===== config.mk =====
export PLATFORM = asap7
export DESIGN_NAME = uart_rx_monitor
export DESIGN_NICKNAME = d
export VERILOG_FILES = /design/src/rtl/uart_rx_monitor_pkg.sv /design/src/rtl/uart_rx_monitor_fifo.sv /design/src/rtl/uart_rx_monitor.sv
export SDC_FILE = /design/constraint.sdc
export NUM_CORES = 1
export LEC_CHECK = 0
export ABC_AREA = 1
export BUFFER_PORTS_ARGS = -buffer_cell BUFx2_ASAP7_75t_R
export CAP_MARGIN = 15
export CORE_MARGIN = 1
export CORE_UTILIZATION = 55
export CORNER = TC
export CTS_BUF_LIST = BUFx8_ASAP7_75t_R
export CTS_CLUSTER_DIAMETER = 10
export DETAILED_ROUTE_END_ITERATION = 12
export PLACE_DENSITY = 0.75
export SLEW_MARGIN = 0
export SYNTH_ARGS = -nofsm -noshare
export SYNTH_HDL_FRONTEND = slang
export SYNTH_SLANG_ARGS = --single-unit

===== constraint.sdc =====
# times in ps, capacitances in fF
create_clock -name clk -period 355 [get_ports clk]
set_clock_uncertainty 20 [all_clocks]
set_input_delay 71 -clock clk [delete_from_list [all_inputs] [get_ports clk]]
set_output_delay 71 -clock clk [all_outputs]
set_load 10 [all_outputs]

===== src/rtl/uart_rx_monitor_pkg.sv =====
// Shared types and constants for the UART receive monitor.
// Contents: parity mode encodings, FSM state type, buffered entry payload
// and the parity-check helper. No ports.
package uart_rx_monitor_pkg;

    localparam int unsigned PAR_NONE = 0;
    localparam int unsigned PAR_ODD  = 1;
    localparam int unsigned PAR_EVEN = 2;

    // Entries are sized for the widest supported character; narrower
    // configurations zero-extend on push and truncate on output.
    localparam int unsigned MAX_DATA_BITS = 9;

    typedef enum logic [2:0] {
        ST_IDLE  = 3'd0,
        ST_START = 3'd1,
        ST_DATA  = 3'd2,
        ST_PAR   = 3'd3,
        ST_STOP  = 3'd4,
        ST_BRK   = 3'd5
    } rx_state_e;

    typedef struct packed {
        logic [MAX_DATA_BITS-1:0] data;
        logic                     frame_err;
        logic                     parity_err;
    } rx_entry_t;

    // Odd mode flags an even total of ones; even mode flags an odd total.
    function automatic logic parity_error(
        input logic [MAX_DATA_BITS-1:0] data,
        input logic                     par_bit,
        input logic                     odd
    );
        return (^{data, par_bit}) ^ odd;
    endfunction

endpackage


===== src/rtl/uart_rx_monitor_fifo.sv =====
// Synchronous FIFO with a registered head entry.
// Ports:
//   clk, rst_n   clock, asynchronous active-low reset
//   push_i       write entry_i (ignored when full unless popping)
//   entry_i      entry to store
//   pop_i        drop the head entry (ignored when empty)
//   head_o       registered head entry
//   valid_o      head_o holds a stored entry
//   full_o       DEPTH entries stored
//   level_o      number of stored entries
module uart_rx_monitor_fifo
    import uart_rx_monitor_pkg::*;
#(
    parameter int unsigned DEPTH = 16
) (
    input  logic                     clk,
    input  logic                     rst_n,
    input  logic                     push_i,
    input  rx_entry_t                entry_i,
    input  logic                     pop_i,
    output rx_entry_t                head_o,
    output logic                     valid_o,
    output logic                     full_o,
    output logic [$clog2(DEPTH):0]   level_o
);

    localparam int unsigned AW = $clog2(DEPTH);
    localparam int unsigned PW = AW + 1;

    rx_entry_t     mem_q [DEPTH];
    rx_entry_t     head_q;
    rx_entry_t     head_d;
    logic [PW-1:0] wptr_q;
    logic [PW-1:0] rptr_q;
    logic [PW-1:0] wptr_d;
    logic [PW-1:0] rptr_d;
    logic [PW-1:0] count_d;
    logic [PW-1:0] level_q;
    logic          valid_q;
    logic          full_q;
    logic          pop_ok_c;
    logic          push_ok_c;

    // A pop frees a slot in the same cycle, so a push into a full FIFO
    // is accepted when paired with a pop.
    assign pop_ok_c  = pop_i & valid_q;
    assign push_ok_c = push_i & (~full_q | pop_ok_c);

    // Next pointers and the entry that becomes head after this cycle.
    always_comb begin
        wptr_d  = wptr_q + PW'(push_ok_c);
        rptr_d  = rptr_q + PW'(pop_ok_c);
        count_d = wptr_d - rptr_d;
        head_d  = head_q;
        if (count_d == '0) begin
            head_d = head_q;
        end else if (push_ok_c && (rptr_d == wptr_q)) begin
            head_d = entry_i;
        end else begin
            head_d = mem_q[rptr_d[AW-1:0]];
        end
    end

    // Storage array; contents are only meaningful between the pointers.
    always_ff @(posedge clk) begin
        if (push_ok_c) begin
            mem_q[wptr_q[AW-1:0]] <= entry_i;
        end
    end

    // Pointers and registered status.
    always_ff @(posedge clk or negedge rst_n) begin
        if (!rst_n) begin
            wptr_q  <= '0;
            rptr_q  <= '0;
            head_q  <= '0;
            valid_q <= 1'b0;
            full_q  <= 1'b0;
            level_q <= '0;
        end else begin
            wptr_q  <= wptr_d;
            rptr_q  <= rptr_d;
            head_q  <= head_d;
            valid_q <= (count_d != '0);
            full_q  <= (count_d == PW'(DEPTH));
            level_q <= count_d;
        end
    end

    assign head_o  = head_q;
    assign valid_o = valid_q;
    assign full_o  = full_q;
    assign level_o = level_q;

endmodule


===== src/rtl/uart_rx_monitor.sv =====
// UART receive monitor: recovers characters from an asynchronous serial
// line with framing/parity status and hands them off over valid/ready.
// Build option: define UART_RX_MONITOR_FIFO_EN for a FIFO_DEPTH-entry
// FIFO; otherwise a single holding register buffers one character.
// Ports:
//   clk, rst_n      clock, asynchronous active-low reset
//   rx_i            serial line, idle high, asynchronous to clk
//   data_o          head character, LSB = first bit received
//   frame_err_o     head character had a low stop bit
//   parity_err_o    head character failed the parity check
//   valid_o         head entry present
//   ready_i         consumer accepts the head entry
//   overrun_o       sticky: a character was dropped
//   clr_i           clears overrun_o
//   busy_o          a frame is in progress
//   level_o         number of stored entries
module uart_rx_monitor
    import uart_rx_monitor_pkg::*;
#(
    parameter int unsigned CLKS_PER_BIT = 434,
    parameter int unsigned DATA_BITS    = 8,
    parameter int unsigned PARITY       = 0,
    parameter int unsigned STOP_BITS    = 1,
    parameter int unsigned FIFO_DEPTH   = 16
) (
    input  logic                          clk,
    input  logic                          rst_n,
    input  logic                          rx_i,
    output logic [DATA_BITS-1:0]          data_o,
    output logic                          frame_err_o,
    output logic                          parity_err_o,
    output logic                          valid_o,
    input  logic                          ready_i,
    output logic                          overrun_o,
    input  logic                          clr_i,
    output logic                          busy_o,
    output logic [$clog2(FIFO_DEPTH):0]   level_o
);

    localparam int unsigned CW = $clog2(CLKS_PER_BIT);
    localparam int unsigned IW = $clog2(DATA_BITS);
    localparam int unsigned LW = $clog2(FIFO_DEPTH) + 1;

    localparam logic [CW-1:0] HALF_LOAD = CW'(CLKS_PER_BIT / 2 - 1);
    localparam logic [CW-1:0] FULL_LOAD = CW'(CLKS_PER_BIT - 1);
    localparam logic [IW-1:0] LAST_IDX  = IW'(DATA_BITS - 1);
    localparam logic          LAST_STOP = 1'(STOP_BITS - 1);
    localparam bit            PAR_EN    = (PARITY != PAR_NONE);
    localparam logic          PAR_ODD_M = (PARITY == PAR_ODD);

    logic                 rx_meta_q;
    logic                 rxs_q;
    rx_state_e            state_q;
    logic [CW-1:0]        cnt_q;
    logic [IW-1:0]        idx_q;
    logic                 stop_idx_q;
    logic [DATA_BITS-1:0] shreg_q;
    logic                 frame_err_q;
    logic                 par_err_q;
    logic                 busy_q;
    logic                 overrun_q;

    logic                 tick_c;
    logic                 push_c;
    logic                 pop_c;
    logic                 full_c;
    logic                 overrun_set_c;
    rx_entry_t            entry_c;
    rx_entry_t            head;
    logic                 head_valid;

    // Two-flop synchronizer; resets to the idle line level.
    always_ff @(posedge clk or negedge rst_n) begin
        if (!rst_n) begin
            rx_meta_q <= 1'b1;
            rxs_q     <= 1'b1;
        end else begin
            rx_meta_q <= rx_i;
            rxs_q     <= rx_meta_q;
        end
    end

    assign tick_c = (cnt_q == '0);

    // Push happens on the final stop sample; the stop bit being sampled
    // right now is folded into the frame error directly.
    assign push_c = (state_q == ST_STOP) && tick_c && (stop_idx_q == LAST_STOP);

    always_comb begin
        entry_c            = '0;
        entry_c.data       = MAX_DATA_BITS'(shreg_q);
        entry_c.frame_err  = frame_err_q | ~rxs_q;
        entry_c.parity_err = par_err_q;
    end

    // Receive FSM with registered busy flag.
    always_ff @(posedge clk or negedge rst_n) begin
        if (!rst_n) begin
            state_q     <= ST_IDLE;
            cnt_q       <= '0;
            idx_q       <= '0;
            stop_idx_q  <= 1'b0;
            shreg_q     <= '0;
            frame_err_q <= 1'b0;
            par_err_q   <= 1'b0;
            busy_q      <= 1'b0;
        end else begin
            case (state_q)
                ST_IDLE: begin
                    if (!rxs_q) begin
                        state_q     <= ST_START;
                        cnt_q       <= HALF_LOAD;
                        frame_err_q <= 1'b0;
                        par_err_q   <= 1'b0;
                        busy_q      <= 1'b1;
                    end
                end
                ST_START: begin
                    if (tick_c) begin
                        if (rxs_q) begin
                            // Line recovered before mid start bit: glitch.
                            state_q <= ST_IDLE;
                            busy_q  <= 1'b0;
                        end else begin
                            state_q <= ST_DATA;
                            cnt_q   <= FULL_LOAD;
                            idx_q   <= '0;
                        end
                    end else begin
                        cnt_q <= cnt_q - CW'(1);
                    end
                end
                ST_DATA: begin
                    if (tick_c) begin
                        shreg_q <= {rxs_q, shreg_q[DATA_BITS-1:1]};
                        cnt_q   <= FULL_LOAD;
                        if (idx_q == LAST_IDX) begin
                            state_q    <= PAR_EN ? ST_PAR : ST_STOP;
                            stop_idx_q <= 1'b0;
                        end else begin
                            idx_q <= idx_q + IW'(1);
                        end
                    end else begin
                        cnt_q <= cnt_q - CW'(1);
                    end
                end
                ST_PAR: begin
                    if (tick_c) begin
                        par_err_q  <= parity_error(MAX_DATA_BITS'(shreg_q), rxs_q, PAR_ODD_M);
                        cnt_q      <= FULL_LOAD;
                        state_q    <= ST_STOP;
                        stop_idx_q <= 1'b0;
                    end else begin
                        cnt_q <= cnt_q - CW'(1);
                    end
                end
                ST_STOP: begin
                    if (tick_c) begin
                        if (!rxs_q) begin
                            frame_err_q <= 1'b1;
                        end
                        if (stop_idx_q == LAST_STOP) begin
                            // A low final stop means a break: hold off until the line idles.
                            state_q <= rxs_q ? ST_IDLE : ST_BRK;
                            busy_q  <= ~rxs_q;
                        end else begin
                            stop_idx_q <= 1'b1;
                            cnt_q      <= FULL_LOAD;
                        end
                    end else begin
                        cnt_q <= cnt_q - CW'(1);
                    end
                end
                ST_BRK: begin
                    if (rxs_q) begin
                        state_q <= ST_IDLE;
                        busy_q  <= 1'b0;
                    end
                end
                default: begin
                    state_q <= ST_IDLE;
                    busy_q  <= 1'b0;
                end
            endcase
        end
    end

`ifdef UART_RX_MONITOR_FIFO_EN
    logic [LW-1:0] fifo_level;

    uart_rx_monitor_fifo #(
        .DEPTH (FIFO_DEPTH)
    ) u_fifo (
        .clk     (clk),
        .rst_n   (rst_n),
        .push_i  (push_c),
        .entry_i (entry_c),
        .pop_i   (pop_c),
        .head_o  (head),
        .valid_o (head_valid),
        .full_o  (full_c),
        .level_o (fifo_level)
    );

    assign level_o = fifo_level;
`else
    rx_entry_t hold_q;
    logic      hold_valid_q;

    // Single holding register; a same-cycle pop makes room for a push.
    always_ff @(posedge clk or negedge rst_n) begin
        if (!rst_n) begin
            hold_q       <= '0;
            hold_valid_q <= 1'b0;
        end else if (push_c && (!hold_valid_q || pop_c)) begin
            hold_q       <= entry_c;
            hold_valid_q <= 1'b1;
        end else if (pop_c) begin
            hold_valid_q <= 1'b0;
        end
    end

    assign head       = hold_q;
    assign head_valid = hold_valid_q;
    assign full_c     = hold_valid_q;
    assign level_o    = LW'(hold_valid_q);
`endif

    assign pop_c         = head_valid & ready_i;
    assign overrun_set_c = push_c & full_c & ~pop_c;

    // Sticky overrun; a drop in the same cycle as clr_i wins.
    always_ff @(posedge clk or negedge rst_n) begin
        if (!rst_n) begin
            overrun_q <= 1'b0;
        end else if (overrun_set_c) begin
            overrun_q <= 1'b1;
        end else if (clr_i) begin
            overrun_q <= 1'b0;
        end
    end

    // Entry bits above DATA_BITS are always zero and never leave the block.
    logic unused_head_bits;
    assign unused_head_bits = ^head.data;

    assign data_o       = head.data[DATA_BITS-1:0];
    assign frame_err_o  = head.frame_err;
    assign parity_err_o = head.parity_err;
    assign valid_o      = head_valid;
    assign busy_o       = busy_q;
    assign overrun_o    = overrun_q;

endmodule


===== asap7_excerpts/config.mk =====
# From asap7/config.mk (excerpt)
# A value set with ?= is a default, which the design's own settings replace.
export DONT_USE_CELLS          = *x1p*_ASAP7* *xp*_ASAP7*
export DONT_USE_CELLS          += SDF* ICG*
export MIN_ROUTING_LAYER       ?= M2
export MIN_CLK_ROUTING_LAYER   ?= M4
export MAX_ROUTING_LAYER       ?= M7

===== asap7_excerpts/tech.lef =====
# From asap7/lef/asap7_tech_1x_201209.lef (excerpt)
LAYER M1
  TYPE ROUTING ;
  DIRECTION VERTICAL ;
  PITCH 0.036 ;
  WIDTH 0.018 ;
END M1
LAYER M2
  TYPE ROUTING ;
  DIRECTION HORIZONTAL ;
  WIDTH 0.018 ;
  PITCH 0.045 0.036 ;
END M2
LAYER M3
  TYPE ROUTING ;
  DIRECTION VERTICAL ;
  PITCH 0.036 ;
  WIDTH 0.018 ;
END M3
LAYER M4
  TYPE ROUTING ;
  DIRECTION HORIZONTAL ;
  PITCH 0.048 ;
  WIDTH 0.024 ;
END M4
LAYER M5
  TYPE ROUTING ;
  DIRECTION VERTICAL ;
  PITCH 0.048 ;
  WIDTH 0.024 ;
END M5
LAYER M6
  TYPE ROUTING ;
  DIRECTION HORIZONTAL ;
  PITCH 0.064 ;
  WIDTH 0.032 ;
END M6
LAYER M7
  TYPE ROUTING ;
  DIRECTION VERTICAL ;
  PITCH 0.064 ;
  WIDTH 0.032 ;
  TYPE ROUTING ;
  DIRECTION VERTICAL ;
END M7
# From asap7/lef/asap7sc7p5t_28_R_1x_220121a.lef (excerpt)
SITE asap7sc7p5t
  CLASS CORE ;
  SIZE 0.054 BY 0.270 ;
END asap7sc7p5t

===== asap7_excerpts/setRC.tcl =====
# From asap7/setRC.tcl (excerpt)
# kohm/um and fF/um, for estimates until the routed wires are extracted.
set_layer_rc -layer M2 -resistance 4.62311E-02 -capacitance 1.84542E-01
set_layer_rc -layer M3 -resistance 3.63251E-02 -capacitance 1.53955E-01
set_layer_rc -layer M4 -resistance 2.03083E-02 -capacitance 1.89434E-01
set_layer_rc -layer M5 -resistance 1.93005E-02 -capacitance 1.71593E-01
set_layer_rc -layer M6 -resistance 1.18619E-02 -capacitance 1.76146E-01
set_layer_rc -layer M7 -resistance 1.25311E-02 -capacitance 1.47030E-01
set_wire_rc -signal -resistance 3.23151E-02 -capacitance 1.73323E-01
set_wire_rc -clock -resistance 5.13971E-02 -capacitance 1.44549E-01

===== asap7_excerpts/cells.lib =====
/* An excerpt, not the whole library; the values are those that the flow read. Cells: for some kinds
   of gate, the type with the most instances after synthesis of run 1. It also covers part of the
   worst setup path after layout of run 1. Delay tables are given for some arcs of that path.
   Further tables are examples, with their first few index points only. Units and nominal
   conditions, the same in each file, are given once. Other cells, attributes and tables are
   omitted. */
/* asap7/lib/NLDM/asap7sc7p5t_AO_RVT_TT_nldm_211120.lib.gz */
library (asap7sc7p5t_AO_RVT_TT_nldm_211120) {
  delay_model : table_lookup;
  capacitive_load_unit (1,ff);
  leakage_power_unit : "1pW";
  time_unit : "1ps";
  voltage_unit : "1V";
  nom_temperature : 25;
  nom_voltage : 0.7;
  operating_conditions (PVT_0P7V_25C) {
    process : 1;
    temperature : 25;
    voltage : 0.7;
  }
  cell (AO21x1_ASAP7_75t_R) {
    area : 0.08748;
    leakage_power () {
      value : 121.333;
    }
    pin (Y) {
      direction : output;
      function : "(A1 * A2) + (B)";
    }
    pin (A1) {
      direction : input;
      capacitance : 0.556025;
    }
    pin (A2) {
      direction : input;
      capacitance : 0.57002;
    }
    pin (B) {
      direction : input;
      capacitance : 0.570737;
    }
  }
}
/* asap7/lib/NLDM/asap7sc7p5t_INVBUF_RVT_TT_nldm_220122.lib.gz */
library (asap7sc7p5t_INVBUF_RVT_TT_nldm_211120) {
  lu_table_template (delay_template_7x7_x1) {
    variable_1 : input_net_transition;
    variable_2 : total_output_net_capacitance;
  }
  cell (BUFx3_ASAP7_75t_R) {
    area : 0.08748;
    pin (Y) {
      direction : output;
      function : "A";
      timing () {
        related_pin : "A";
        timing_sense : positive_unate;
        timing_type : combinational;
        cell_rise (delay_template_7x7_x1) {
          index_1 ("5, 10, 20, 40, 80, 160, 320");
          index_2 ("1.44, 2.88, 5.76, 11.52, 23.04, 46.08, 92.16");
          values ( \
            "15.3359, 17.743, 21.9643, 29.8402, 45.2127, 75.7325, 136.685", \
            "17.108, 19.5031, 23.7218, 31.6066, 46.9681, 77.5072, 138.462", \
            "20.3993, 22.7706, 26.961, 34.7612, 50.1283, 80.6707, 141.619", \
            "25.6271, 28.069, 32.3295, 40.228, 55.5787, 85.9752, 146.954", \
            "32.6833, 35.2581, 39.5581, 47.4627, 62.842, 93.3083, 154.336", \
            "41.9449, 44.8229, 49.3642, 57.2867, 72.6131, 103.187, 164.469", \
            "53.6869, 56.99, 62.0785, 70.2437, 85.4655, 115.86, 176.886" \
          );
        }
      }
    }
    pin (A) {
      direction : input;
      capacitance : 0.62959;
    }
  }
  cell (INVx1_ASAP7_75t_R) {
    area : 0.04374;
    leakage_power () {
      value : 51.1588;
    }
    pin (Y) {
      direction : output;
      function : "!A";
    }
    pin (A) {
      direction : input;
      capacitance : 0.619928;
    }
  }
}
/* asap7/lib/NLDM/asap7sc7p5t_SEQ_RVT_TT_nldm_220123.lib */
library (asap7sc7p5t_SEQ_RVT_TT_nldm_220123) {
  power_lut_template (passive_power_template_7x1) {
    variable_1 : input_transition_time;
  }
  cell (DFFASRHQNx1_ASAP7_75t_R) {
    area : 0.37908;
    leakage_power () {
      value : 288.555;
    }
    pin (QN) {
      direction : output;
      function : "IQN";
    }
    pin (CLK) {
      direction : input;
      capacitance : 0.462899;
      internal_power () {
        when : "(!D * !RESETN * !SETN * !QN)";
        rise_power (passive_power_template_7x1) {
          index_1 ("5, 10");
          values ( \
            "0.267014, 0.264108" \
          );
        }
      }
    }
    pin (D) {
      direction : input;
      capacitance : 0.561679;
    }
    pin (RESETN) {
      direction : input;
      capacitance : 0.73979;
    }
    pin (SETN) {
      direction : input;
      capacitance : 1.07945;
    }
    ff (IQN,IQNN) {
      clear : "!SETN";
      clocked_on : "CLK";
      next_state : "!D";
      preset : "!RESETN";
    }
  }
}
/* asap7/lib/NLDM/asap7sc7p5t_SIMPLE_RVT_TT_nldm_211120.lib.gz */
library (asap7sc7p5t_SIMPLE_RVT_TT_nldm_211120) {
  lu_table_template (delay_template_7x7_x1) {
    variable_1 : input_net_transition;
    variable_2 : total_output_net_capacitance;
  }
  cell (NAND2x2_ASAP7_75t_R) {
    area : 0.1458;
    pin (Y) {
      direction : output;
      function : "(!A) + (!B)";
      timing () {
        related_pin : "B";
        timing_sense : negative_unate;
        timing_type : combinational;
        cell_rise (delay_template_7x7_x1) {
          index_1 ("5, 10, 20, 40, 80, 160, 320");
          index_2 ("1.44, 2.88, 5.76, 11.52, 23.04, 46.08, 92.16");
          values ( \
            "8.55846, 11.6375, 17.5814, 29.141, 52.0179, 97.6616, 188.907", \
            "10.295, 13.3457, 19.2224, 30.8196, 53.7091, 99.3381, 190.594", \
            "13.4508, 16.9193, 22.8014, 34.3481, 57.3793, 103.087, 194.19", \
            "17.9853, 22.6464, 30.0821, 42.0118, 64.8345, 110.384, 201.503", \
            "24.4276, 30.8978, 40.9095, 56.0028, 79.8764, 125.16, 216.191", \
            "33.6499, 42.5444, 56.2274, 77.4247, 108.551, 155.981, 247.081", \
            "47.8284, 59.1631, 78.1231, 107.036, 149.713, 212.42, 307.624" \
          );
        }
      }
    }
    pin (A) {
      direction : input;
      capacitance : 1.92205;
    }
    pin (B) {
      direction : input;
      capacitance : 2.03952;
    }
  }
}

# ---- Cells and area after synthesis of run 1, for the excerpt's cell types
# cell_type count area_um2
set synth_cell_usage {}
lappend synth_cell_usage {INVx1 45 1.968}
lappend synth_cell_usage {DFFASRHQNx1 40 15.163}
lappend synth_cell_usage {AO21x1 27 2.362}
lappend synth_cell_usage {BUFx3 3 0.262}
lappend synth_cell_usage {NAND2x2 2 0.292}
lappend synth_cell_usage {{other types (22)} 149 15.761}
lappend synth_cell_usage {{all cells} 266 35.808}

# ---- Worst setup path after layout of run 1, arc by arc
# Loads are pin plus wire capacitance. Wire resistance can move a delay away from a plain table lookup.
dict set report layout_launch {
  kind {flip-flop to flip-flop}
  launch_clock_arrival_ps 48.6
}
# cell_type arc edge_in_out input_wire_delay_ps input_transition_ps load_fF arc_delay_ps
set layout_arcs {}
lappend layout_arcs {DFFASRHQNx1 {CLK to QN} {rise to fall} 0.0 17.8 3.90 76.1}
lappend layout_arcs {NAND2x2 {B to Y} {fall to rise} 0.3 46.2 4.58 28.4}
lappend layout_arcs {NOR2x2 {A to Y} {rise to fall} 0.3 33.2 8.47 29.8}
lappend layout_arcs {NAND3x2 {A to Y} {fall to rise} 1.1 39.0 8.59 36.8}
lappend layout_arcs {INVx1 {A to Y} {rise to fall} 0.3 57.1 5.46 38.8}
lappend layout_arcs {NAND2x1 {B to Y} {fall to rise} 0.2 49.2 7.01 49.8}
lappend layout_arcs {BUFx3 {A to Y} {rise to rise} 0.5 74.8 5.46 37.9}
lappend layout_arcs {AOI21x1 {A2 to Y} {rise to fall} 0.4 22.4 0.70 11.2}
dict set report layout_capture {
  t_arrival_ps 360.7
  required_time_ps 376.9
  setup_slack_ps 16.3
}

==> results of run 1 <==
critical path, delay by kind of cell, from the launching register on:
| kind | cells | cell delay [ps] |
|---|---|---|
| simple gates | 4 | 145 |
| buf+inv | 2 | 77 |
| compound gates | 1 | 11 |
| flops | 1 | 76 |
layer usage:
metal / up-vias / share of wire / GRT usage
M7: - / 0 / 0
M4: 19 / 0.070 / 0.0219
M3: 106 / 0.53 / 0.159
M1: 917 / - / -
M2: 1266 / 0.38 / 0.159
M6: 0 / 0 / 0
M5: 0 / 0.023 / 0.0152
cells by family (layout without fill, tap and decap cells):
logic type,after synthesis,in the layout,share of synthesized area
and+or+nand+nor,82,82,0.224
AOI/OAI and AO/OA,74,74,0.219
buffers and inverters,57,79,0.0827
DFF,40,40,0.423
xor gates and xnor gates,11,11,0.0493
other,2,44,0.00244
sequential cells by signal (all words and copies together), names as in the netlist:
name	count
idx_q	3
shreg_q	8
frame_err_q	1
data_o	8
overrun_o	1
rxs_q	1
valid_o	1
frame_err_o	1
parity_err_o	1
busy_o	1
cnt_q	9
par_err_q	1
rx_meta_q	1
state_q	3
synthesized netlist by cell type (all sizes together) (4+ instances only):
cell type	number
DFFASRHQN	40
NAND2	28
INV	45
BUF	12
NAND3	4
OA21	7
NOR2	28
OAI21	25
AND3	10
AOI21	12
AND2	7
XOR2	9
AO21	27
final cells by class:
class                   instances  area share
well taps                      58      0.0407
flip-flops and latches         40       0.365
tie cells                      44      0.0463
repair buffers                 26      0.0484
clock buffers                   6      0.0252
multi-input cells             167       0.423
clock inverters                 2     0.00421
inverters                      45      0.0473
final timing paths:
| check | to | slack [ps] | cells after the start |
|---|---|---|---|
| worst max register to register | shreg_q[2]$_DFFE_PN0P_ | 16 | 7 |
| max in group asynchronous | shreg_q[1]$_DFFE_PN0P_ | 217 | 2 |
| worst min register to register | rxs_q$_DFF_PN1_ | 27 | 1 |
| min in group asynchronous | cnt_q[8]$_DFFE_PN0P_ | 19 | 1 |
| worst min-delay path | rx_meta_q$_DFF_PN1_ | 2 | 1 |
| worst max-delay path | shreg_q[2]$_DFFE_PN0P_ | 16 | 7 |
through the flow:
stage / total power, uW / util / area (um2) / hold WS, ps
final: 201 / 0.664 / 41.6 / 2.20
after global routing: 206 / 0.664 / 41.6 / 1.58
after CTS: 202 / 0.664 / 41.6 / 2.67
after detailed placement: 93.8 / 0.645 / 40.4 / 27.2
after global placement: 93.8 / 0.645 / 40.4 / 27.2
after floorplan: 90.4 / - / 37.6 / 24.3
power groups by stage:
stage / sequential (uW) / clock [uW] / combinational [uW]
after floorplan: 82.1 / 0 / 8.28
after global placement: 82.0 / 0 / 11.8
after detailed placement: 82.0 / 0 / 11.8
after CTS: 79.9 / 111 / 11.8
after global routing: 79.9 / 114 / 12.6
final: 79.9 / 110 / 11.9
==> flow_metrics.env, run 1 <==
export IMPL_synth_cell_types=27
export IMPL_wl_um=568
export IMPL_clkSinkCount=40
export IMPL_ys_ff_latch=40
export IMPL_drive_gt1_frac=0.197
export IMPL_fp_dieW_um=10.1
export IMPL_p_sw_frac=0.296
export IMPL_final_cell_mix="45 x INVx1, 40 x DFFASRHQNx1, 40 x TIEHIx1"
export IMPL_io_pins=23
export IMPL_ant_nets=0
export IMPL_multi_input_area_um2=17.6
export IMPL_worstPathArrival_ps=361
export IMPL_setup_violations_final=0
export IMPL_rows=29
export IMPL_finalCritPeriodShare=0.954
export IMPL_syn2layout_area_growth_pct=16.1
export IMPL_peakVddDrop_v=0.00239
export IMPL_setup_tns_ps=0
export IMPL_track_usage=0.0734
export IMPL_critPathMaxFanout=8
export IMPL_startpoint="cnt_q[0]$_DFFE_PN0P_"
export IMPL_dr_first_iter_drc_count=21
export IMPL_period_needed_ps=339
export IMPL_route_m4_wl_um=40
export IMPL_dieArea_um2=101
export IMPL_ctsHoldBuffers=0
export IMPL_pre_cts_slack_ps=21.5
export IMPL_drc=0
export IMPL_route_vias_total=2308
export IMPL_post_cts_setup_buffers=0
export IMPL_htreeDepth=2
export IMPL_async_reset_ff_frac=1.00
export IMPL_drv_cap=0
export IMPL_initial_core_util=0.572
export IMPL_critPathLaunchType="register"
export IMPL_crit_chain="NAND2x2, NOR2x2, NAND3x2, INVx1, NAND2x1, BUFx3, AOI21x1"
export IMPL_p_int_uw=142
export IMPL_grt_max_degree=28
export IMPL_slew_headroom=0.610
export IMPL_worst_pin_slew_ps=125
export IMPL_place_inst=380
export IMPL_dp_hpwl_um=447
export IMPL_cts_root_buf="BUFx8"
export IMPL_syn_inst=266
export IMPL_cts_made_buffers=5
export IMPL_synth_avg_cell_area_um2=0.135
export IMPL_slew_viol_final=0
export IMPL_switchingPower_uw=59.7
export IMPL_syn_area_um2=35.8
export IMPL_critPathRequiredTime_ps=377
export IMPL_overflow=0
export IMPL_cp_end_kind="register"
export IMPL_ys_seq_area_frac=0.423
export IMPL_clkPwrFrac=0.545
export IMPL_ys_top_cells_by_area="DFFASRHQNx1 42%, OAI21x1 8.1%, AO21x1 6.6%, NAND2x1 6.4%, NOR2x1 6.4%"
export IMPL_clock_latency_ps=49
export IMPL_fillCellCount=361
export IMPL_seqCellArea_um2=15.2
export IMPL_p_leak_uw=0.0349
export IMPL_power_density_nw_per_um2=4850
export IMPL_cp_slowest_cell="DFFASRHQNx1"
export IMPL_clock_fmax_mhz=2950
export IMPL_cts_path_max_buffers=2
export IMPL_layout_cells_non_filler=388
export IMPL_hold_viol=0
export IMPL_wire_per_inst_um=1.46
export IMPL_coreArea_um2=62.6
export IMPL_min_from="rx_i"
export IMPL_p_comb_frac=0.059
export IMPL_final_nets=334
export IMPL_cts_tree="built"
export IMPL_viasPerCell=5.95
export IMPL_status="finished clean"
export IMPL_gp_congestion=0.523
export IMPL_ys_warn_count=1
export IMPL_synth_top_cell_area_share=0.423
export IMPL_cts_resized=0
export IMPL_m2_length_um=214
export IMPL_die_height_um=10.1
export IMPL_worstReg2RegStart="cnt_q[0]$_DFFE_PN0P_"
export IMPL_final_common_cell="INVx1"
export IMPL_io_buffers=18
export IMPL_grt_pass1_wl_um=953
export IMPL_fin_ws_ps=16.3
export IMPL_seqPwrFrac=0.396
export IMPL_path_clk_slew_ps=18
export IMPL_m3WireLength_um=299
export IMPL_ys_flop_type="DFFASRHQNx1"
export IMPL_grt_pass1_vias=2119
export IMPL_min_path_type="in -> reg"
export IMPL_firstDrtPassIters=2
export IMPL_critPathMaxStageDelay_ps=76
export IMPL_synth_top_area_cell="DFFASRHQNx1"
export IMPL_diodes=0
export IMPL_crit_type="reg -> reg"
export IMPL_rsz0062_at_grt="no"
Note: power is estimated with default switching activity, not from simulation.
==> run 2: changes to the inputs <==
--- a/config.mk
+++ b/config.mk
@@ -9,12 +9,11 @@
 export BUFFER_PORTS_ARGS = -buffer_cell BUFx2_ASAP7_75t_R
 export CAP_MARGIN = 15
 export CORE_MARGIN = 1
-export CORE_UTILIZATION = 55
+export CORE_UTILIZATION = 35
 export CORNER = TC
 export CTS_BUF_LIST = BUFx8_ASAP7_75t_R
 export CTS_CLUSTER_DIAMETER = 10
 export DETAILED_ROUTE_END_ITERATION = 12
-export PLACE_DENSITY = 0.75
 export SLEW_MARGIN = 0
 export SYNTH_ARGS = -nofsm -noshare
 export SYNTH_HDL_FRONTEND = slang
==> run 2 against run 1 <==
Setup slack better by 12 ps. Total power down 0.13%. Flip-flop and latch count unchanged. Highest routed layer unchanged. Largest cell class unchanged. First-iteration DRC count up 140%. Maximum frequency up 3.8%. Clock power about the same. Die area up 45%. Wire length up 2.8%. Clock-buffer cell count unchanged.
==> flow_metrics.env, run 2 (synthesis gave the netlist of run 1 again) <==
export IMPL_power_density_nw_per_um2=4790
export IMPL_dp_hpwl_um=445
export IMPL_die_height_um=12.1
export IMPL_grt_max_degree=41
export IMPL_clock_fmax_mhz=3060
export IMPL_top_register="cnt_q"
export IMPL_post_cts_setup_buffers=0
export IMPL_drv_cap=0
export IMPL_pre_cts_slack_ps=32.8
export IMPL_cts_root_buf="BUFx8"
export IMPL_clkPwrFrac=0.547
export IMPL_cts_resized=0
export IMPL_track_usage=0.0518
export IMPL_slew_viol_final=0
export IMPL_fp_dieW_um=12.1
export IMPL_worstReg2RegStart="cnt_q[0]$_DFFE_PN0P_"
export IMPL_path_clk_slew_ps=17
export IMPL_ctsHoldBuffers=0
export IMPL_clock_latency_ps=48
export IMPL_rsz0062_at_grt="no"
export IMPL_hold_viol=0
export IMPL_initial_core_util=0.357
export IMPL_io_buffers=18
export IMPL_period_needed_ps=326
export IMPL_wl_um=584
export IMPL_status="finished clean"
export IMPL_p_int_uw=141
export IMPL_fin_ws_ps=28.5
export IMPL_grt_pass1_wl_um=1010
export IMPL_critPathMaxStageDelay_ps=76
export IMPL_ant_nets=0
export IMPL_slew_headroom=0.434
export IMPL_setup_violations_final=0
export IMPL_seqPwrFrac=0.398
export IMPL_cts_made_buffers=5
export IMPL_final_nets=334
export IMPL_drc=0
export IMPL_cp_end_kind="register"
export IMPL_crit_chain="NAND2x2, NOR2x2, NAND3x2, INVx1, NAND2x1, BUFx3, AOI21x1"
export IMPL_rows=37
export IMPL_hold_path_depth=1
export IMPL_switchingPower_uw=60.0
export IMPL_drive_gt1_frac=0.197
export IMPL_finalCritPeriodShare=0.920
export IMPL_crit_type="reg -> reg"
export IMPL_min_path_type="in -> reg"
export IMPL_cp_slowest_cell="DFFASRHQNx1"
export IMPL_wire_per_inst_um=1.45
export IMPL_p_leak_uw=0.0351
export IMPL_cts_path_max_buffers=2
export IMPL_gp_congestion=0.511
export IMPL_placed_area_um2=40.8
export IMPL_grt_pass1_vias=2205
export IMPL_worst_path_buf_inv=2
export IMPL_overflow=0
export IMPL_p_sw_frac=0.298
export IMPL_p_comb_frac=0.055
export IMPL_clkSinkCount=40
export IMPL_final_cell_mix="45 x INVx1, 40 x DFFASRHQNx1, 40 x TIEHIx1"
export IMPL_peakVddDrop_v=0.00202
export IMPL_critPathLaunchType="register"
export IMPL_critPathMaxFanout=9
export IMPL_worstPathArrival_ps=349
export IMPL_min_from="rx_i"
export IMPL_io_pins=23
export IMPL_crit_cells=7
export IMPL_diodes=0
export IMPL_setup_tns_ps=0
export IMPL_viasPerCell=5.62
export IMPL_cts_tree="built"
export IMPL_coreArea_um2=100
export IMPL_worst_pin_slew_ps=181
export IMPL_final_common_cell="INVx1"
export IMPL_critPathRequiredTime_ps=377
export IMPL_final_area_um2=42.0
export IMPL_fillCellCount=523
export IMPL_htreeDepth=2
export IMPL_dr_first_iter_drc_count=50
export IMPL_finalPower_uw=201
export IMPL_startpoint="cnt_q[0]$_DFFE_PN0P_"
export IMPL_worst_hold_slack_ps=2.55
export IMPL_dieArea_um2=147
export IMPL_route_vias_total=2272
export IMPL_cp_top_family="simple AND/OR/NAND/NOR gates"
export IMPL_firstDrtPassIters=2
export IMPL_r2r_worst_path_cells=7
export IMPL_largest_reg_flops=9
export IMPL_syn2layout_area_growth_pct=17.4
## run 2: worst reg2reg max path, stage delays in order, from the launching register on
cell and delay [ps]:
DFFASRHQNx1 76, NAND2x2 29, NOR2x2 30, NAND3x2 38, INVx1 27, NAND2x1 50
BUFx3 40, AOI21x1 11
## run 2: layout make-up
class,instances,area (um2),share of cell area
tie,44,1.92,0.0458
multi-input combinational,167,17.6,0.419
inverter,45,1.97,0.0468
tap,74,2.16,0.0513
clock buffer,6,1.05,0.0250
sequential,40,15.2,0.361
timing repair buffer,26,2.01,0.0479
clock inverter,2,0.175,0.00416
## run 2: power groups by stage
stage,logic (uW),registers (uW),clock network [uW]
2_1_floorplan,8.28,82.1,0
3_3_place_gp,11.1,82.2,0
3_5_place_dp,11.1,82.2,0
4_1_cts,11.1,80.1,112
5_1_grt,12.1,80.0,116
6_report,11.1,80.1,110
## run 2: metal layers
| layer | GRT usage | routed length (um) |
|---|---|---|
| M7 | 0 | 0 |
| M6 | 0 | 0 |
| M5 | 0.00922 | 9 |
| M4 | 0.0200 | 34 |
| M3 | 0.105 | 299 |
| M2 | 0.118 | 241 |
## run 2: final timing paths
path | to | slack (ps)
max | shreg_q[3]$_DFFE_PN0P_ | 29
min | rx_meta_q$_DFF_PN1_ | 3
max reg2reg | shreg_q[3]$_DFFE_PN0P_ | 29
min reg2reg | rxs_q$_DFF_PN1_ | 26
max in group asynchronous | rx_meta_q$_DFF_PN1_ | 200
min in group asynchronous | data_o[0]$_DFFE_PN0P_ | 32
## run 2: per-stage QoR
stage	std cells	utilization
after global routing	404	0.419
final	404	0.419
after global placement	396	0.407
after floorplan	308	-
after detailed placement	396	0.407
after CTS	404	0.419
==> run 3: changes to the inputs <==
--- a/config.mk
+++ b/config.mk
@@ -14,6 +14,7 @@
 export CTS_BUF_LIST = BUFx8_ASAP7_75t_R
 export CTS_CLUSTER_DIAMETER = 10
 export DETAILED_ROUTE_END_ITERATION = 12
+export SETUP_SLACK_MARGIN = 30.0
 export SLEW_MARGIN = 0
 export SYNTH_ARGS = -nofsm -noshare
 export SYNTH_HDL_FRONTEND = slang
==> run 3 against run 2 <==
Non-clock buffer count is 1 higher. Critical path depth did not move. Highest routed layer unchanged. Worst hold slack is essentially flat. Die area unchanged. Setup slack improved by 8.3 ps. Flip-flop and latch count is the same. Sequential power barely moved. Critical path type unchanged. Sequential share of layout area fell by 0.087 points. Clock power about the same. Cell area rose by 0.24%. Critical endpoint unchanged. Core utilization up 0.10 points.
==> flow_metrics.env, run 3 (synthesis gave the netlist of run 1 again) <==
export IMPL_status="finished clean"
export IMPL_fp_dieW_um=12.1
export IMPL_rrSetupSlack_ps=37
export IMPL_grt_pass1_wl_um=1010
export IMPL_ant_nets=0
export IMPL_final_cell_mix="45 x INVx1, 40 x DFFASRHQNx1, 40 x TIEHIx1"
export IMPL_track_usage=0.0518
export IMPL_dp_hpwl_um=445
export IMPL_grt_max_degree=41
export IMPL_drive_gt1_frac=0.202
export IMPL_dieArea_um2=147
export IMPL_wire_per_inst_um=1.44
export IMPL_critPathRequiredTime_ps=377
export IMPL_cp_top_family="simple AND/OR/NAND/NOR gates"
export IMPL_cp_slowest_cell="DFFASRHQNx1"
export IMPL_grt_pass1_vias=2205
export IMPL_hold_path_depth=1
export IMPL_setup_tns_ps=0
export IMPL_io_buffers=18
export IMPL_route_vias_total=2279
export IMPL_overflow=0
export IMPL_dr_first_iter_drc_count=46
export IMPL_path_clk_slew_ps=17
export IMPL_hold_viol=0
export IMPL_peakVddDrop_v=0.00204
export IMPL_gp_congestion=0.511
export IMPL_diodes=0
export IMPL_drc=0
export IMPL_crit_type="reg -> reg"
export IMPL_ctsHoldBuffers=0
export IMPL_cp_end_kind="register"
export IMPL_clock_latency_ps=49
export IMPL_min_path_type="in -> reg"
export IMPL_r2r_end="shreg_q[3]$_DFFE_PN0P_"
export IMPL_coreArea_um2=100
export IMPL_hold_path_end="rx_meta_q$_DFF_PN1_"
export IMPL_worst_hold_slack_ps=2.58
export IMPL_largest_reg_flops=9
export IMPL_min_from="rx_i"
export IMPL_r2r_worst_path_cells=7
export IMPL_clkSinkCount=40
export IMPL_critPathMaxFanout=9
export IMPL_clock_fmax_mhz=3140
export IMPL_drv_cap=0
export IMPL_worstPathArrival_ps=340
export IMPL_syn2layout_area_growth_pct=17.7
export IMPL_rsz0062_at_grt="yes"
export IMPL_setup_violations_final=0
export IMPL_cts_made_buffers=5
export IMPL_firstDrtPassIters=2
export IMPL_viasPerCell=5.63
export IMPL_initial_core_util=0.357
export IMPL_slew_viol_final=0
export IMPL_die_height_um=12.1
export IMPL_worstReg2RegStart="cnt_q[0]$_DFFE_PN0P_"
export IMPL_htreeDepth=2
export IMPL_top_register="cnt_q"
export IMPL_wl_um=584
export IMPL_final_common_cell="INVx1"
export IMPL_power_density_nw_per_um2=4780
export IMPL_io_pins=23
export IMPL_crit_cells=7
export IMPL_critPathLaunchType="register"
export IMPL_fillCellCount=525
export IMPL_rows=37
export IMPL_p_leak_uw=0.0354
export IMPL_worst_pin_slew_ps=180
export IMPL_worst_path_buf_inv=2
export IMPL_slew_headroom=0.437
export IMPL_cts_root_buf="BUFx8"
export IMPL_final_nets=335
export IMPL_period_needed_ps=318
export IMPL_finalCritPeriodShare=0.896
export IMPL_critPathMaxStageDelay_ps=76
export IMPL_cts_path_max_buffers=2
export IMPL_cts_tree="built"
export IMPL_crit_chain="NAND2x2, NOR2x2, NAND3x2, INVx1, NAND2x1, BUFx3, AOI21x1"
-- run 3: changes by cell type in the layout (fill, tap and decap cells not counted), sizes merged --
cell / change
BUF: +1
-- run 3: layout make-up --
| class | instances | area (um2) | area share |
|---|---|---|---|
| Clock inverter | 2 | 0.175 | 0.00415 |
| Inverter | 45 | 1.97 | 0.0467 |
| Tap cell | 74 | 2.16 | 0.0512 |
| Clock buffer | 6 | 1.05 | 0.0249 |
| Multi-Input combinational cell | 167 | 17.6 | 0.418 |
| Tie cell | 44 | 1.92 | 0.0457 |
| Timing Repair Buffer | 27 | 2.10 | 0.0498 |
| Sequential cell | 40 | 15.2 | 0.360 |
-- run 3: where the power goes --
part           switching (uW)  total (uW)  internal, uW
clock                    50.0         110          60.1
sequential              0.338        80.1          79.7
combinational            9.79        11.1          1.32
total                    60.2         201           141
-- run 3: how the worst max path moves through the flow --
stage,from,to,slack [ps]
floorplan,cnt_q[0]$_DFFE_PN0P_,cnt_q[5]$_DFFE_PN0P_,47
global placement,cnt_q[0]$_DFFE_PN0P_,cnt_q[3]$_DFFE_PN0P_,39
detailed placement,cnt_q[0]$_DFFE_PN0P_,cnt_q[3]$_DFFE_PN0P_,33
CTS,cnt_q[0]$_DFFE_PN0P_,shreg_q[3]$_DFFE_PN0P_,29
global route,cnt_q[0]$_DFFE_PN0P_,shreg_q[5]$_DFFE_PN0P_,26
finish,cnt_q[0]$_DFFE_PN0P_,shreg_q[3]$_DFFE_PN0P_,37
-- run 3: worst register-to-register path: cells and delay by family (launching register included) --
| kind | cells | stage delay (ps) |
|---|---|---|
| buffers and inverters | 2 | 63 |
| DFF | 1 | 76 |
| AOI/OAI and AO/OA | 1 | 11 |
| and+or+nand+nor | 4 | 142 |
-- run 3: through the flow --
stage	power [uW]	cells	utilization	setup slack (ps)	instance area, um2
finish	201	405	0.420	36.8	42.2
global route	209	405	0.420	25.8	42.2
CTS	204	404	0.419	29.2	42.0
detailed placement	93.3	396	0.407	32.8	40.8
global placement	93.3	396	0.407	39.0	40.8
floorplan	90.4	308	-	46.7	37.6
-- run 3: what timing repair did --
item | in CTS | in global routing
setup buffers | 0 | 1
pin swaps | 0 | 1
cloned | 0 | 0
setup endpoints to repair | 4 | 12
gates resized for setup | 0 | 1
-- run 3: routing by layer --
| metal | wire length [um] | track usage | part of all wire | vias to the layer above |
|---|---|---|---|---|
| M7 | 0 | 0 | 0 | - |
| M4 | 34 | 0.0200 | 0.058 | 16 |
| M2 | 242 | 0.118 | 0.41 | 1277 |
| M1 | - | - | - | 919 |
| M6 | 0 | 0 | 0 | 0 |
| M3 | 298 | 0.105 | 0.51 | 67 |
| M5 | 9 | 0.00922 | 0.015 | 0 |
